<file path="src/rtl/ram_arb_pkg.sv">
// rtl/ram_arb_pkg.sv - shared types and constants for the data RAM arbiter
// Contents:
//   state_e  arbiter FSM states (IDLE, ACCESS, DONE)
//   NPORTS   number of requesters sharing the RAM
//   RAM_AW   default RAM address width (32 entries)
//   RAM_DW   default RAM data width
package ram_arb_pkg;

  localparam int NPORTS = 2;
  localparam int RAM_AW = 5;
  localparam int RAM_DW = 8;

  typedef enum logic [1:0] {
    IDLE   = 2'd0,
    ACCESS = 2'd1,
    DONE   = 2'd2
  } state_e;

endpackage

</file>
<file path="src/rtl/rr_pick.sv">
// rtl/rr_pick.sv - combinational round-robin picker
// Ports:
//   req_i         request vector, one bit per requester
//   last_grant_i  id of the most recent winner
//   grant_o       id of the chosen requester (meaningful only with valid_o)
//   valid_o       at least one request is pending
module rr_pick #(
  parameter int N  = 2,
  parameter int IW = (N > 1) ? $clog2(N) : 1
) (
  input  logic [N-1:0]  req_i,
  input  logic [IW-1:0] last_grant_i,
  output logic [IW-1:0] grant_o,
  output logic          valid_o
);

  // The search starts just after the last winner, so the requester that was
  // served most recently has the lowest priority in the next contention.
  always_comb begin
    logic [IW-1:0] idx;
    grant_o = '0;
    valid_o = 1'b0;
    idx     = '0;
    for (int k = 1; k <= N; k++) begin
      idx = IW'((int'(last_grant_i) + k) % N);
      if (!valid_o && req_i[idx]) begin
        grant_o = idx;
        valid_o = 1'b1;
      end
    end
  end

endmodule

</file>
<file path="src/rtl/ram_arbiter.sv">
// rtl/ram_arbiter.sv - round-robin two-port arbiter in front of the 32x8 data RAM
// Ports:
//   clk, rst_n             system clock, asynchronous active-low reset
//   req0/we0/addr0/wdata0  port 0 (CPU datapath) request and operands
//   req1/we1/addr1/wdata1  port 1 (loader/DMA) request and operands
//   done0/done1            one-cycle completion pulse per port
//   rdata0/rdata1          last read data per port, held until its next read
//   busy                   arbiter is in ACCESS or DONE
//   ram_addr/ram_data_in   RAM address and write data (hold last latched value)
//   ram_we                 RAM write enable, only during ACCESS of a write
//   ram_data_out           combinational RAM read data for ram_addr
module ram_arbiter
  import ram_arb_pkg::*;
#(
  parameter int AW = RAM_AW,
  parameter int DW = RAM_DW
) (
  input  logic          clk,
  input  logic          rst_n,
  input  logic          req0,
  input  logic          req1,
  input  logic          we0,
  input  logic          we1,
  input  logic [AW-1:0] addr0,
  input  logic [AW-1:0] addr1,
  input  logic [DW-1:0] wdata0,
  input  logic [DW-1:0] wdata1,
  output logic          done0,
  output logic          done1,
  output logic [DW-1:0] rdata0,
  output logic [DW-1:0] rdata1,
  output logic          busy,
  output logic [AW-1:0] ram_addr,
  output logic [DW-1:0] ram_data_in,
  output logic          ram_we,
  input  logic [DW-1:0] ram_data_out
);

  localparam int PW = $clog2(NPORTS);

  state_e          state_q, state_d;
  logic [PW-1:0]   last_grant_q, last_grant_d;
  logic [PW-1:0]   lat_port_q, lat_port_d;
  logic            lat_we_q, lat_we_d;
  logic [AW-1:0]   lat_addr_q, lat_addr_d;
  logic [DW-1:0]   lat_wdata_q, lat_wdata_d;
  logic [DW-1:0]   rdata0_q, rdata0_d;
  logic [DW-1:0]   rdata1_q, rdata1_d;

  logic [NPORTS-1:0] req_vec;
  logic [PW-1:0]     pick_id;
  logic              pick_valid;

  assign req_vec = {req1, req0};

  rr_pick #(
    .N  (NPORTS),
    .IW (PW)
  ) u_pick (
    .req_i        (req_vec),
    .last_grant_i (last_grant_q),
    .grant_o      (pick_id),
    .valid_o      (pick_valid)
  );

  always_comb begin
    state_d      = state_q;
    last_grant_d = last_grant_q;
    lat_port_d   = lat_port_q;
    lat_we_d     = lat_we_q;
    lat_addr_d   = lat_addr_q;
    lat_wdata_d  = lat_wdata_q;
    rdata0_d     = rdata0_q;
    rdata1_d     = rdata1_q;

    unique case (state_q)
      IDLE: begin
        if (pick_valid) begin
          state_d      = ACCESS;
          last_grant_d = pick_id;
          lat_port_d   = pick_id;
          if (pick_id == PW'(0)) begin
            lat_we_d    = we0;
            lat_addr_d  = addr0;
            lat_wdata_d = wdata0;
          end else begin
            lat_we_d    = we1;
            lat_addr_d  = addr1;
            lat_wdata_d = wdata1;
          end
        end
      end
      ACCESS: begin
        state_d = DONE;
        // The RAM read is combinational on ram_addr, so the data is ready
        // within ACCESS and is captured on the edge that leaves it.
        if (!lat_we_q) begin
          if (lat_port_q == PW'(0)) begin
            rdata0_d = ram_data_out;
          end else begin
            rdata1_d = ram_data_out;
          end
        end
      end
      DONE: begin
        // Requests are deliberately not sampled here; a held req is taken
        // as a fresh request in the following IDLE cycle.
        state_d = IDLE;
      end
      default: begin
        state_d = IDLE;
      end
    endcase
  end

  always_ff @(posedge clk or negedge rst_n) begin
    if (!rst_n) begin
      state_q      <= IDLE;
      // Port 1 counts as the last winner so port 0 wins the first contention.
      last_grant_q <= PW'(NPORTS - 1);
      lat_port_q   <= '0;
      lat_we_q     <= 1'b0;
      lat_addr_q   <= '0;
      lat_wdata_q  <= '0;
      rdata0_q     <= '0;
      rdata1_q     <= '0;
    end else begin
      state_q      <= state_d;
      last_grant_q <= last_grant_d;
      lat_port_q   <= lat_port_d;
      lat_we_q     <= lat_we_d;
      lat_addr_q   <= lat_addr_d;
      lat_wdata_q  <= lat_wdata_d;
      rdata0_q     <= rdata0_d;
      rdata1_q     <= rdata1_d;
    end
  end

  // ram_we decodes from the state register, so an asynchronous reset in
  // ACCESS removes the write strobe before the next clock edge.
  assign ram_we      = (state_q == ACCESS) && lat_we_q;
  assign ram_addr    = lat_addr_q;
  assign ram_data_in = lat_wdata_q;
  assign done0       = (state_q == DONE) && (lat_port_q == PW'(0));
  assign done1       = (state_q == DONE) && (lat_port_q == PW'(1));
  assign busy        = (state_q != IDLE);
  assign rdata0      = rdata0_q;
  assign rdata1      = rdata1_q;

endmodule

</file>
<file path="config.mk">
export PLATFORM = ihp-sg13g2
export DESIGN_NAME = ram_arbiter
export DESIGN_NICKNAME = d
export VERILOG_FILES = /design/src/rtl/ram_arb_pkg.sv /design/src/rtl/rr_pick.sv /design/src/rtl/ram_arbiter.sv
export SDC_FILE = /design/constraint.sdc
export NUM_CORES = 1
export LEC_CHECK = 0
export BUFFER_PORTS_ARGS = -buffer_cell sg13g2_buf_2
export CORE_ASPECT_RATIO = 0.75
export CORE_MARGIN = 25
export CORE_UTILIZATION = 48
export CTS_CLUSTER_DIAMETER = 120
export CTS_CLUSTER_SIZE = 7
export DETAILED_ROUTE_END_ITERATION = 10
export HOLD_SLACK_MARGIN = 0.03
export MAX_ROUTING_LAYER = Metal4
export PLACE_DENSITY = 0.83
export SETUP_SLACK_MARGIN = 0.1
export SKIP_CTS_REPAIR_TIMING = 1
export SLEW_MARGIN = 20
export SYNTH_ARGS = -nofsm -noshare
export SYNTH_HDL_FRONTEND = slang
export SYNTH_SLANG_ARGS = --single-unit
</file>
<file path="constraint.sdc">
create_clock -name clk -period 1.3 [get_ports clk]
set_input_delay 0.065 -clock clk [delete_from_list [all_inputs] [get_ports clk]]
set_output_delay 0.065 -clock clk [all_outputs]
set_load 0.05 [all_outputs]
</file>
==> impl_metrics.json, run 1 <==
{
  "status": "complete, no violations",
  "io_pins": 73,
  "tightest_slew_ps": 226,
  "vias": 1383,
  "max-vdd-ir-drop_uv": 9400,
  "synth_cells": 138,
  "area.growth.synth_to_final_pct": 33.4,
  "routed_wl_um": 7090,
  "r2r_setup_slack_ps": 200,
  "slew_viol_final": 0,
  "root_buffer": "buf_4",
  "insertion_delay_ps": 220,
  "htreeDepth": 3,
  "antenna_found_initial": 0,
  "drive_gt1_share_pct": 36.6,
  "drt_pass1_iterations": 4,
  "fmax_ghz": 0.910,
  "wl_metal2_um": 3850,
  "max-clock-path-buffers": 2,
  "fill_cells": 287,
  "dieArea_um2": 16100,
  "synth_seq_cells": 34,
  "setup_viol": 0,
  "gp_congestion": 0.686,
  "cap_violations": 0,
  "metal4WireLength_um": 117,
  "ant_nets": 0,
  "worstPathArrival_ps": 1200,
  "critPathLaunchType": "register",
  "grtUsagemetal3_pct": 9.53,
  "fin_crit_sh_pct": 84.5,
  "crit_start": "state_q[0]",
  "die_w_um": 138,
  "relSlewSlack_pct": 91.0,
  "synth_area_per_cell_um2": 20.3,
  "drv_fanout": 0,
  "worst_slack_ps": 201,
  "avgViaCountPerCell": 5.81,
  "gr-usage-all-layers_pct": 8.24,
  "cts_sinks": 34,
  "cts.clk_slew.worst_paths_ps": 40,
  "fp.dieH_um": 116,
  "finalPower_mw": 4.88,
  "hold_viol": 0,
  "grtUsagemetal4_pct": 0,
  "fin_nets": 274,
  "ys_seq_area_share_pct": 59.5,
  "p_leak_nw": 139,
  "port_buffers": 72,
  "synth_common_cells": "dfrbpq_1 (34), nand4_1 (28), mux2_1 (16), nand3_1 (16), o21ai_1 (16)",
  "wl_per_cell_um": 29.8,
  "synth_area_leaders": "dfrbpq_1 (59%), nand4_1 (11%), mux2_1 (10%)",
  "min_period_ps": 1100,
  "num_rows": 17,
  "cts_buffers": 9,
  "setup_tns_ps": 0,
  "synth_top_area_cell": "dfrbpq_1",
  "drc": 0,
  "fin_util_pct": 66.6,
  "metal3_length_um": 3120,
  "place_ws_ps": 229,
  "r2r-end": "rdata1[3]",
  "synth_nets": 178,
  "crit_type": "reg -> reg",
  "synth_top_area_share_pct": 59.5,
  "diodes": 0,
  "grt_max_degree": 9,
  "busiest_layer": "Metal2",
  "rr_startpoint": "state_q[0]",
  "fin_skew_ps": 2.72,
  "crit_path_max_fanout": 6,
  "overflow": 0,
  "netlist_area_um2": 2800,
  "ys_types": 17,
  "worstHoldPathType": "in -> reg",
  "initial_core_util_pct": 49.9,
  "cp-end-kind": "register",
  "crit_path_end": "rdata1[3]",
  "ys_warn_count": 1,
  "taps": 0,
  "synth.most_common_cell": "dfrbpq_1",
  "drt_iter0_markers": 97,
  "ys.flop_type": "dfrbpq_1",
  "cts_tree": "done",
  "use_metal2_pct": 14.8,
  "place_hpwl_um": 5830,
  "r2r_cells": 4,
  "grt_pass1_wl_um": 10500,
  "rsz0062_at_grt": "false",
  "first_global_vias": 1491,
  "cp.required_ps": 1400,
  "core_area_um2": 5610,
  "powerDensity_nw_per_um2": 1310
}
==> metal layers <==
layer / part of all wire [%] / vias to the layer above
Metal1: - / 739
Metal2: 54 / 621
Metal3: 44 / 23
Metal4: 1.7 / 0
Metal5: 0 / -
==> cell families (layout without fill, tap and decap cells) <==
logic type | Yosys count | in the layout | synth area share [%]
simple gates | 56 | 56 | 20.5
compound gates | 16 | 16 | 5.18
buf+inv | 16 | 116 | 4.47
flops | 34 | 34 | 59.5
mux | 16 | 16 | 10.4
==> critical path, cell delays in order, from the launching register on <==
cell and delay [ps]:
dfrbpq_1 240, nor2b_1 180, nand3b_1 190, buf_1 200, mux2_1 170
==> cell usage in the layout, fill, tap and decap left out <==
cell	n
nor2b_1	2
nand3_1	16
nand3b_1	1
nand2b_1	1
dfrbpq_1	34
nor2_2	2
nand4_1	28
inv_1	9
nand2_1	1
buf_2	73
inv_4	1
mux2_1	16
nor2_1	1
o21ai_1	16
buf_1	20
and2_1	3
buf_4	10
nor4_2	1
dlygate4sd3_1	3
==> area by class of cell <==
class / count / area (um2) / share of cell area, %
Timing Repair Buffer: 97 / 871 / 23.3
Multi-Input combinational cell: 88 / 1010 / 27.0
Inverter: 4 / 27.2 / 0.728
Sequential cell: 34 / 1670 / 44.6
Clock inverter: 6 / 32.7 / 0.874
Clock buffer: 9 / 131 / 3.50
==> through the flow <==
stage,hold WS [ps],cells,cell area (um2)
floorplan,162,138,2800
CTS,24.6,235,3690
finish,38.7,238,3740
detailed placement,255,220,3530
global placement,252,220,3530
global route,30.1,238,3740
==> state kept, by name (all words and copies together), names as in the netlist <==
register and count:
lat_port_q 1, state_q 2, ram_addr 5, last_grant_q 1
rdata0 8, rdata1 8, ram_data_in 8, lat_we_q 1
==> worst min path at each step <==
stage | cells after the start | slack [ps] | start | endpoint
floorplan | 0 | 160 | rst_n | last_grant_q
global placement | 3 | 250 | addr1[2] | ram_addr[2]
detailed placement | 3 | 260 | addr1[2] | ram_addr[2]
CTS | 3 | 20 | addr1[2] | ram_addr[2]
global route | 2 | 30 | ram_data_out[7] | rdata1[7]
finish | 3 | 40 | wdata1[1] | ram_data_in[1]
==> power breakdown <==
group          internal (mW)  switching (mW)  total (mW)
Sequential              2.12           0.199        2.32
Clock                  0.267           0.246       0.513
Combinational          0.680            1.37        2.05
Total                   3.07            1.81        4.88
Power figures use the tool's default switching activity.
==> run 2, diff against run 1 <==
Clock period 1.3 ns to 1.2 ns, I/O delays scaled along.
==> run 2 against run 1 <==
Hold slack got worse by 12 ps. Sequential power increased by 8%. Cell count increased by 7.1%. Die area unchanged. Sequential cell count unchanged. Maximum frequency increased by 10%. Sequential share of layout area decreased by 3.2 points. Critical endpoint is now ram_addr[0].
==> impl_metrics.json, run 2 (synthesis gave the netlist of run 1 again) <==
{
  "antenna_found_initial": 0,
  "drv_fanout": 0,
  "cp.required_ps": 1300,
  "slew_viol_final": 0,
  "taps": 0,
  "overflow": 0,
  "setup_tns_ps": 0,
  "io_pins": 73,
  "p_leak_nw": 134,
  "critPathLaunchType": "register",
  "htreeDepth": 3,
  "crit_type": "reg -> reg",
  "avgViaCountPerCell": 5.98,
  "cts_buffers": 9,
  "port_buffers": 72,
  "fin_nets": 291,
  "vias": 1524,
  "max-clock-path-buffers": 2,
  "worstPathArrival_ps": 1100,
  "gp_congestion": 0.686,
  "cp-end-kind": "register",
  "grt_max_degree": 9,
  "status": "complete, no violations",
  "first_global_vias": 1587,
  "tightest_slew_ps": 248,
  "die_w_um": 138,
  "crit_path_max_fanout": 8,
  "place_hpwl_um": 5630,
  "min_period_ps": 998,
  "rsz0062_at_grt": "false",
  "hold_viol": 0,
  "routed_wl_um": 7560,
  "relSlewSlack_pct": 90.1,
  "dieArea_um2": 16100,
  "cts_sinks": 34,
  "fin_skew_ps": 6.38,
  "drc": 0,
  "cts.clk_slew.worst_paths_ps": 40,
  "worstHoldPathType": "in -> reg",
  "fin_crit_sh_pct": 83.1,
  "core_area_um2": 5610,
  "fmax_ghz": 1.00,
  "cts_tree": "done",
  "final_common_cell": "buf_2",
  "diodes": 0,
  "initial_core_util_pct": 49.9,
  "drive_gt1_share_pct": 34.9,
  "insertion_delay_ps": 220,
  "setup_viol": 0,
  "root_buffer": "buf_4",
  "wl_per_cell_um": 29.6,
  "area.growth.synth_to_final_pct": 43.7,
  "mostFrequentLayoutCells": "buf_2 (74), dfrbpq_1 (34), nand4_1 (28)",
  "cap_violations": 0,
  "drt_iter0_markers": 106,
  "gr-usage-all-layers_pct": 8.44,
  "powerDensity_nw_per_um2": 1330,
  "grt_pass1_wl_um": 10800,
  "fin_util_pct": 71.7,
  "fp.dieH_um": 116,
  "num_rows": 17,
  "max-vdd-ir-drop_uv": 7960,
  "drt_pass1_iterations": 4,
  "ant_nets": 0
}
[run 2: critical path, cell delays in order (launching register included)]
cell	delay, ps
dfrbpq_1	210
nor2_2	70
buf_1	170
buf_1	200
nand4_1	170
nand3_1	60
[run 2: path summary, 6_finish.rpt]
path / slack, ps / depth (start not counted) / endpoint / start
min in group asynchronous: 50 / 1 / lat_we_q / rst_n
setup / recovery: 200 / 5 / ram_addr[0] / state_q[1]
hold / removal: 30 / 3 / ram_data_in[6] / wdata1[6]
hold reg to reg: 320 / 2 / last_grant_q / last_grant_q
setup reg to reg: 200 / 5 / ram_addr[0] / state_q[1]
max in group asynchronous: 830 / 2 / ram_data_in[5] / rst_n
[run 2: per-stage QoR]
step	hold slack, ps	cell area, um2	instances	setup slack [ps]	power, mW
3_5_place_dp	249	3530	220	225	4.75
4_1_cts	10.1	3700	235	203	5.32
6_report	27.2	4020	255	202	5.34
3_3_place_gp	243	3530	220	256	4.72
2_1_floorplan	157	2800	138	249	4.03
5_1_grt	28.0	4020	255	121	5.61
[run 2: report_power, final]
group,total [mW],switching (mW),internal [mW]
registers,2.51,0.211,2.30
logic,2.27,1.50,0.777
clock network,0.556,0.267,0.289
total,5.34,1.97,3.37
[run 2: layer usage]
layer | track usage (%) | vias up | wire (um)
Metal5 | - | - | 0
Metal3 | 10.2 | 35 | 3320
Metal1 | - | 777 | -
Metal2 | 14.3 | 712 | 3960
Metal4 | 0.334 | 0 | 286
[run 2: final cells by class]
cell class              instances  area (um2)
flip-flops and latches         34        1670
clock buffers                   9         131
clock inverters                 6        32.7
repair buffers                114        1160
inverters                       4        27.2
multi-input cells              88        1010
fillers                       239        1590
==> run 3, diff against run 2 <==
Settings changed: CORE_UTILIZATION 48 to 43, PLACE_DENSITY 0.83 to 0.78.
Clock period 1.2 ns to 0.9 ns, I/O delays scaled along.
==> run 3 against run 2 <==
Cell count increased by 8.2%. Clock-buffer cell count unchanged. Sequential share of layout area shrank 4.7 points. Register-to-register slack got worse by 170 ps. Wire length is 14% higher. Clock power up 36%. Non-clock buffer count up 21. Cell area up 13%. Power up 48%. Core utilization is 0.54 points higher. First-iteration DRC count up 83%. Critical endpoint is now ram_we.
==> impl_metrics.json, run 3 (synthesis gave the netlist of run 1 again) <==
{
  "status": "complete, no violations",
  "cap_violations": 0,
  "placed_area_um2": 3570,
  "cp_num_cells": 4,
  "slew_viol_final": 0,
  "dieArea_um2": 17200,
  "avgViaCountPerCell": 6.07,
  "fin_util_pct": 72.2,
  "drc": 0,
  "htreeDepth": 3,
  "drive_gt1_share_pct": 38.8,
  "die_w_um": 143,
  "root_buffer": "buf_4",
  "crit_slowest_cell": "dfrbpq_2",
  "max-clock-path-buffers": 2,
  "num_rows": 18,
  "min_period_ps": 877,
  "gr-usage-all-layers_pct": 8.37,
  "port_buffers": 72,
  "crit_buf_inv": 2,
  "crit_type": "reg -> out",
  "cts_tree": "done",
  "hold_ws_ps": 28.8,
  "critPathMaxStageDelay_ps": 200,
  "routed_wl_um": 8620,
  "dp_cells": 223,
  "grt_pass1_wl_um": 10800,
  "p_leak_nw": 155,
  "insertion_delay_ps": 230,
  "final_cells": 276,
  "cts_sinks": 34,
  "mostFrequentLayoutCells": "buf_2 (75), dfrbpq_1 (32), dlygate4sd3_1 (31)",
  "antenna_found_initial": 0,
  "finalPower_mw": 7.93,
  "area.growth.synth_to_final_pct": 62.5,
  "worstPathCellList": "nor2b_2 > buf_2 > and2_1 > buf_8",
  "diodes": 0,
  "drv_fanout": 0,
  "tightest_slew_ps": 223,
  "drt_iter0_markers": 194,
  "rsz0062_at_grt": "true",
  "fin_nets": 312,
  "initial_core_util_pct": 44.4,
  "hold_viol": 0,
  "critPathLaunchType": "register",
  "worstHoldPathType": "in -> reg",
  "r2r_setup_slack_ps": 30,
  "relSlewSlack_pct": 91.1,
  "place_hpwl_um": 5940,
  "fin_crit_sh_pct": 97.4,
  "gp_congestion": 0.716,
  "taps": 0,
  "overflow": 0,
  "crit_family": "simple AND/OR/NAND/NOR gates",
  "final_common_cell": "buf_2",
  "core_area_um2": 6300,
  "cp.required_ps": 850,
  "fmax_ghz": 1.14,
  "cp-end-kind": "primary output",
  "drt_pass1_iterations": 4,
  "cts_buffers": 9,
  "wl_per_cell_um": 31.2,
  "stdcell_area_um2": 4550,
  "fp.dieH_um": 120,
  "crit_path_max_fanout": 3,
  "worstPathArrival_ps": 830,
  "powerDensity_nw_per_um2": 1740,
  "ant_nets": 0,
  "min_delay_path_depth": 3,
  "max-vdd-ir-drop_uv": 13500,
  "fin_skew_ps": 4.03,
  "grt_max_degree": 9,
  "cts.clk_slew.worst_paths_ps": 40,
  "setup_viol": 0,
  "vias": 1675,
  "first_global_vias": 1569,
  "io_pins": 73,
  "r2r_cells": 5
}
run 3: layout make-up:
type | instances | area, um2
Clock inverter | 6 | 32.7
Fill cell | 274 | 1750
Sequential cell | 34 | 1670
Inverter | 4 | 29.0
Clock buffer | 9 | 131
Multi-Input combinational cell | 88 | 1020
Timing Repair Buffer | 135 | 1670
run 3: power by group:
part	internal, mW	switching [mW]	total (mW)
logic	1.65	2.15	3.80
registers	3.08	0.291	3.37
clock network	0.386	0.370	0.756
run 3: metal layers:
| layer | GRT usage [%] | part of all wire, % | up-vias | routed length [um] |
|---|---|---|---|---|
| Metal1 | - | - | 819 | - |
| Metal2 | 14.2 | 51 | 785 | 4380 |
| Metal3 | 10.3 | 44 | 71 | 3830 |
| Metal4 | 0 | 4.8 | 0 | 412 |
| Metal5 | - | 0 | - | 0 |
run 3: tightest hold or removal path, cell delays in order:
cell and delay, ps:
buf_2 60, nand4_1 40, nand3_1 70
run 3: metrics by stage:
step / setup WS, ps / setup TNS [ps]
after floorplan: 5.91 / 0
after CTS: -82.8 / -133
after global placement: 98.2 / 0
after detailed placement: 58.4 / 0
final: 23.0 / 0
after global routing: -54.5 / -281
run 3: final timing paths:
kind | end | from
max | ram_we | state_q[0]
min | ram_data_in[1] | wdata1[1]
max reg2reg | ram_data_in[7] | state_q[1]
min reg2reg | rdata0[5] | rdata0[5]
max in group asynchronous | rdata1[5] | rst_n
min in group asynchronous | last_grant_q | rst_n
